**src/rtl/ddr_led_status.sv**
```systemverilog
// Status-LED driver for the DDR3 test designs: calibration blink, steady pass
// indication, and a latched error code flashed as N fast pulses plus a gap.
//
// state    | meaning
// ---------+-------------------------------------------------------------
// ST_IDLE  | no burst running; led[1] on (pass, or waiting for fast_tick)
// ST_ON    | pulse on-time; pulse counter decrements on leaving
// ST_OFF   | pulse off-time; next pulse if any remain, else gap
// ST_GAP   | inter-burst gap of GAP_FAST fast ticks, then code is reloaded
module ddr_led_status #(
    parameter int CLK_FREQ_HZ = 50_000_000,
    parameter int LED_NUM     = 2,
    parameter int SLOW_MS     = 500,
    parameter int FAST_MS     = 100,
    parameter int GAP_FAST    = 10,
    parameter int ERR_CODE_W  = 3
) (
    input  logic                  clk_50m,
    input  logic                  rst_n,
    input  logic                  init_calib_complete,
    input  logic                  error_flag,
    input  logic [ERR_CODE_W-1:0] error_code,
    input  logic                  err_clr,
    output logic [LED_NUM-1:0]    led,
    output logic                  err_latched,
    output logic [ERR_CODE_W-1:0] err_code_q
);

    localparam int SLOW_CNT = CLK_FREQ_HZ / 1000 * SLOW_MS;
    localparam int FAST_CNT = CLK_FREQ_HZ / 1000 * FAST_MS;
    localparam int SLOW_W   = (SLOW_CNT > 1) ? $clog2(SLOW_CNT) : 1;
    localparam int FAST_W   = (FAST_CNT > 1) ? $clog2(FAST_CNT) : 1;
    localparam int GAP_W    = (GAP_FAST > 0) ? $clog2(GAP_FAST + 1) : 1;

    typedef enum logic [1:0] {
        ST_IDLE,
        ST_ON,
        ST_OFF,
        ST_GAP
    } state_t;

    logic [SLOW_W-1:0]     slow_cnt_q, slow_cnt_d;
    logic [FAST_W-1:0]     fast_cnt_q, fast_cnt_d;
    logic                  slow_tick, fast_tick;
    logic                  err_latched_q, err_latched_d;
    logic [ERR_CODE_W-1:0] code_q, code_d;
    state_t                state_q, state_d;
    logic [ERR_CODE_W-1:0] pulse_q, pulse_d;
    logic [GAP_W-1:0]      gap_q, gap_d;
    logic [LED_NUM-1:0]    led_q, led_d;
    logic [LED_NUM-1:0]    code_leds;
    logic                  err_drop, err_set;

    // Free-running prescalers; status changes never restart them.
    assign slow_tick = (slow_cnt_q == SLOW_W'(SLOW_CNT - 1));
    assign fast_tick = (fast_cnt_q == FAST_W'(FAST_CNT - 1));

    always_comb begin
        slow_cnt_d = slow_tick ? '0 : slow_cnt_q + SLOW_W'(1);
        fast_cnt_d = fast_tick ? '0 : fast_cnt_q + FAST_W'(1);
    end

    // Clearing (calibration lost or err_clr) has priority over a new set.
    assign err_drop = !init_calib_complete || err_clr;
    assign err_set  = init_calib_complete && error_flag && !err_latched_q;

    always_comb begin
        err_latched_d = err_latched_q;
        code_d        = code_q;
        if (err_drop) begin
            err_latched_d = 1'b0;
            code_d        = '0;
        end else if (err_set) begin
            err_latched_d = 1'b1;
            code_d        = (error_code == '0) ? ERR_CODE_W'(1) : error_code;
        end
    end

    always_comb begin
        state_d = state_q;
        pulse_d = pulse_q;
        gap_d   = gap_q;
        if (err_drop) begin
            state_d = ST_IDLE;
            pulse_d = '0;
            gap_d   = '0;
        end else if (fast_tick) begin
            case (state_q)
                ST_IDLE: begin
                    if (err_latched_q) begin
                        state_d = ST_ON;
                        pulse_d = code_q;
                    end
                end
                ST_ON: begin
                    state_d = ST_OFF;
                    pulse_d = pulse_q - ERR_CODE_W'(1);
                end
                ST_OFF: begin
                    if (pulse_q != '0) begin
                        state_d = ST_ON;
                    end else begin
                        state_d = ST_GAP;
                        gap_d   = GAP_W'(GAP_FAST);
                    end
                end
                ST_GAP: begin
                    if (gap_q <= GAP_W'(1)) begin
                        state_d = ST_ON;
                        pulse_d = code_q;
                        gap_d   = '0;
                    end else begin
                        gap_d = gap_q - GAP_W'(1);
                    end
                end
                default: state_d = ST_IDLE;
            endcase
        end
    end

    // Static code bits on led[2..]; LEDs beyond the code width stay dark.
    for (genvar k = 0; k < LED_NUM; k++) begin : g_code_led
        if (k >= 2 && (k - 2) < ERR_CODE_W) begin : g_bit
            assign code_leds[k] = code_d[k-2];
        end else begin : g_zero
            assign code_leds[k] = 1'b0;
        end
    end

    // LEDs decode next-state so they change on the same edge as the cause.
    always_comb begin
        led_d = '0;
        if (init_calib_complete) begin
            if (err_latched_d) begin
                led_d = code_leds;
            end
            led_d[0] = 1'b1;
            led_d[1] = (state_d == ST_IDLE) || (state_d == ST_ON);
        end else begin
            led_d[0] = led_q[0] ^ slow_tick;
        end
    end

    always_ff @(posedge clk_50m or negedge rst_n) begin
        if (!rst_n) begin
            slow_cnt_q    <= '0;
            fast_cnt_q    <= '0;
            err_latched_q <= 1'b0;
            code_q        <= '0;
            state_q       <= ST_IDLE;
            pulse_q       <= '0;
            gap_q         <= '0;
            led_q         <= '0;
        end else begin
            slow_cnt_q    <= slow_cnt_d;
            fast_cnt_q    <= fast_cnt_d;
            err_latched_q <= err_latched_d;
            code_q        <= code_d;
            state_q       <= state_d;
            pulse_q       <= pulse_d;
            gap_q         <= gap_d;
            led_q         <= led_d;
        end
    end

    assign led         = led_q;
    assign err_latched = err_latched_q;
    assign err_code_q  = code_q;

endmodule
```
**config.mk**
```make
export PLATFORM = ihp-sg13g2
export DESIGN_NAME = ddr_led_status
export DESIGN_NICKNAME = d
export VERILOG_FILES = /design/src/rtl/ddr_led_status.sv
export SDC_FILE = /design/constraint.sdc
export NUM_CORES = 1
export LEC_CHECK = 0
export ABC_AREA = 1
export ABC_CLOCK_PERIOD_IN_PS = 2310
export BUFFER_PORTS_ARGS = -buffer_cell sg13g2_buf_1
export CAP_MARGIN = 20
export CORE_UTILIZATION = 45
export DETAILED_ROUTE_END_ITERATION = 12
export GPL_TIMING_DRIVEN = 0
export PLACE_DENSITY_LB_ADDON = 0.25
export SYNTH_ARGS = -nofsm -noshare
export SYNTH_HDL_FRONTEND = slang
export SYNTH_SLANG_ARGS = --single-unit
```
**constraint.sdc**
```tcl
create_clock -name clk_50m -period 2.31 [get_ports clk_50m]
set_input_delay 0.462 -clock clk_50m [delete_from_list [all_inputs] [get_ports clk_50m]]
set_output_delay 0.462 -clock clk_50m [all_outputs]
set_load 0.05 [all_outputs]
```
==> impl_metrics.json <==
{
  "ant_nets": 0,
  "worstPathArrival_ns": 2.28,
  "tap_cells": 0,
  "critical_path.most_common_cell": "nor3_2",
  "fin_util": 0.517,
  "yosysSeqAreaShare": 0.583,
  "cp-end-kind": "register",
  "wl_metal2_um": 4050,
  "cp-start-kind": "register",
  "status": "finished, violations left",
  "postSynthAreaPerCell_um2": 17.0,
  "drv_cap": 0,
  "clk_latency_ns": 0.33,
  "fill_cells": 633,
  "worstMarginPinSlew_ns": 0.283,
  "hold_viol_final": 0,
  "area_delta_synth_final_pct": 11.5,
  "min_to": "fast_cnt_q[2]",
  "leakage_nw": 375,
  "fin_nets": 367,
  "grt_pass1_wl_um": 12700,
  "cts_htree_levels": 4,
  "place_ws_ns": 0.175,
  "cp_top_family": "simple AND/OR/NAND/NOR gates",
  "antenna_found_initial": 0,
  "grt_max_degree": 17,
  "finalCriticalPeriod_ns": 2.07,
  "die_y_um": 144,
  "cts_tree": "done",
  "timing.hold.ws_ns": 0.279,
  "grt_pass1_vias": 2275,
  "wl_metal3_um": 3130,
  "slew_headroom": 0.887,
  "critPathSlowestCell": "nand4_1",
  "clock_path_buffers": 2,
  "cpPeakStageDelay_ns": 0.26,
  "dr_total_vias": 2140,
  "power-per-cell-area_mw_per_mm2": 393,
  "viasPerCell": 5.98,
  "slew_violations": 0,
  "finalSetupViolations": 0,
  "gp_congestion": 0.445,
  "synth_seq_cells": 63,
  "wl_per_cell_um": 20.4,
  "cts_buffers": 17,
  "regToRegStartpoint": "fast_cnt_q[0]",
  "clk_pin_slew_ns": 0.03,
  "drc": 0,
  "synth_top_cell_by_area": "dfrbpq_1",
  "die_area_mm2": 0.0206,
  "syn_inst": 311,
  "min_path_type": "reg -> reg",
  "synthesis.nets": 319,
  "wl_metal4_um": 112,
  "rrSetupSlack_ns": 0.24,
  "n_antenna_cell": 0,
  "overflow": 0,
  "finalCritPeriodShare": 0.895,
  "drive_above_1_share": 0.0866,
  "track_usage": 0.0556,
  "cp.required_ns": 2.52,
  "syn_area_mm2": 0.00530,
  "violations": "fanout limit",
  "worstRegToRegCells": 13,
  "worstSetupPathType": "reg -> reg",
  "cp_num_buf_inv": 1,
  "cts_root_buffer": "buf_4",
  "crit_chain": "nand2_2 -> nor3_2 -> nand4_1 -> nor3_2 -> nand4_1 -> buf_2 -> nor3_2 -> nand4_1 -> nor3_2 -> nand3_1 -> nand2_1 -> nand2_1 -> nor2b_1",
  "final-seq-area_mm2": 0.00309,
  "critPathMaxFanout": 5,
  "rows": 28,
  "drv_fanout": 1,
  "irDropWorstVdd_mv": 2.69,
  "ioPinCount": 14,
  "min_from": "fast_cnt_q[2]",
  "finClkSkew_ns": 0.00357,
  "yosysMostFrequentCell": "dfrbpq_1",
  "drt-initial-drc-count": 163,
  "routed_wl_um": 7300,
  "holdPathStages": 1,
  "synth.top_cell.area_share": 0.583,
  "initial_core_util": 0.463,
  "drt_pass1_iterations": 4,
  "total_power_mw": 2.32,
  "port_buffers": 13,
  "die_x_um": 144,
  "max_freq_ghz": 0.484,
  "multiInputGateArea_mm2": 0.00196,
  "fp.coreArea_mm2": 0.0114,
  "setup_ws_ns": 0.242,
  "cts_num_sinks": 63,
  "timing.rr.end": "fast_cnt_q[22]",
  "synth_ff_type": "dfrbpq_1",
  "synthTopCellsByCount": "63 x dfrbpq_1, 47 x inv_1, 32 x nand2_1, 32 x nor2_1, 23 x o21ai_1",
  "synth.area.top_cells": "dfrbpq_1 58%, inv_1 4.8%, nand2_1 4.4%",
  "dp_hpwl_um": 5470,
  "yosysWarnings": 1,
  "yosysUniqueCellTypes": 21
}
==> area by class of cell <==
cell class / instances / area share
repair buffers: 29 / 0.0362
multi-input cells: 201 / 0.331
flip-flops and latches: 63 / 0.522
clock buffers: 17 / 0.0663
inverters: 47 / 0.0433
clock inverters: 1 / 0.000921
==> through the flow <==
step / TNS [ns] / std cells / area (um2)
2_1_floorplan: 0 / 311 / 5300
3_3_place_gp: 0 / 324 / 5390
3_5_place_dp: 0 / 333 / 5460
4_1_cts: 0 / 351 / 5860
5_1_grt: -0.0263 / 358 / 5910
6_report: 0 / 358 / 5910
==> repair_timing <==
action	in CTS	in global routing
setup buffers	0	7
resized for setup	0	0
endpoints found under the setup margin	0	5
hold buffers	0	0
==> layer usage <==
layer   global-route usage  vias up  part of all wire
Metal5                   0        -                 0
Metal4                   0        0             0.015
Metal3              0.0908       21              0.43
Metal2               0.136      950              0.56
Metal1                   -     1169                 -
==> placed cells by master, fill, tap and decap left out, types with 3 or more instances in the layout <==
| master | count |
|---|---|
| nand2b_1 | 3 |
| nor3_2 | 8 |
| nand2_1 | 32 |
| nor3_1 | 16 |
| a21oi_1 | 14 |
| nand4_1 | 13 |
| dfrbpq_1 | 63 |
| o21ai_1 | 23 |
| and2_1 | 4 |
| inv_1 | 48 |
| xor2_1 | 7 |
| buf_8 | 16 |
| nor2_1 | 32 |
| nand2_2 | 4 |
| nand3_1 | 8 |
| nor4_1 | 6 |
| buf_1 | 27 |
| nor2b_1 | 10 |
| xnor2_1 | 15 |
==> flip-flops by register name, summed over array words and instances, names as in the netlist <==
signal / count
led: 2
err_latched: 1
err_code_q: 3
gap_q: 4
slow_cnt_q: 25
fast_cnt_q: 23
state_q: 2
pulse_q: 3
==> worst reg2reg max path, stage by stage (launching register included) <==
cell      delay (ns)
dfrbpq_1        0.21
nand2_2         0.09
nor3_2          0.16
nand4_1         0.24
nor3_2          0.18
nand4_1         0.13
buf_2           0.11
nor3_2          0.13
nand4_1         0.26
nor3_2          0.20
nand3_1         0.11
nand2_1         0.05
nand2_1         0.05
nor2b_1         0.05
==> logic make-up (layout without fill, tap and decap cells) <==
family / after synthesis / in the layout / synth area share
simple gates: 136 / 136 / 0.230
compound gates: 42 / 42 / 0.0757
buf+inv: 47 / 94 / 0.0483
flops: 63 / 63 / 0.583
xor+xnor: 22 / 22 / 0.0603
mux: 1 / 1 / 0.00342
==> worst max path at each step <==
stage	from	end	cells past startpoint	slack (ns)
3_5_place_dp	fast_cnt_q[0]	fast_cnt_q[22]	12	0.17
6_report	fast_cnt_q[0]	fast_cnt_q[22]	13	0.24
4_1_cts	slow_cnt_q[0]	slow_cnt_q[24]	12	0.15
2_1_floorplan	fast_cnt_q[0]	fast_cnt_q[22]	12	0.52
5_1_grt	fast_cnt_q[0]	fast_cnt_q[22]	13	-0.03
3_3_place_gp	rst_n	fast_cnt_q[12]	1	0.13
==> power breakdown <==
group / internal [mW] / switching (mW) / total, mW
Clock: 0.522 / 0.288 / 0.811
Combinational: 0.0101 / 0.0350 / 0.0451
Sequential: 1.47 / 0.00220 / 1.47
Total: 2.00 / 0.326 / 2.32
(Power assumes the default switching activity.)
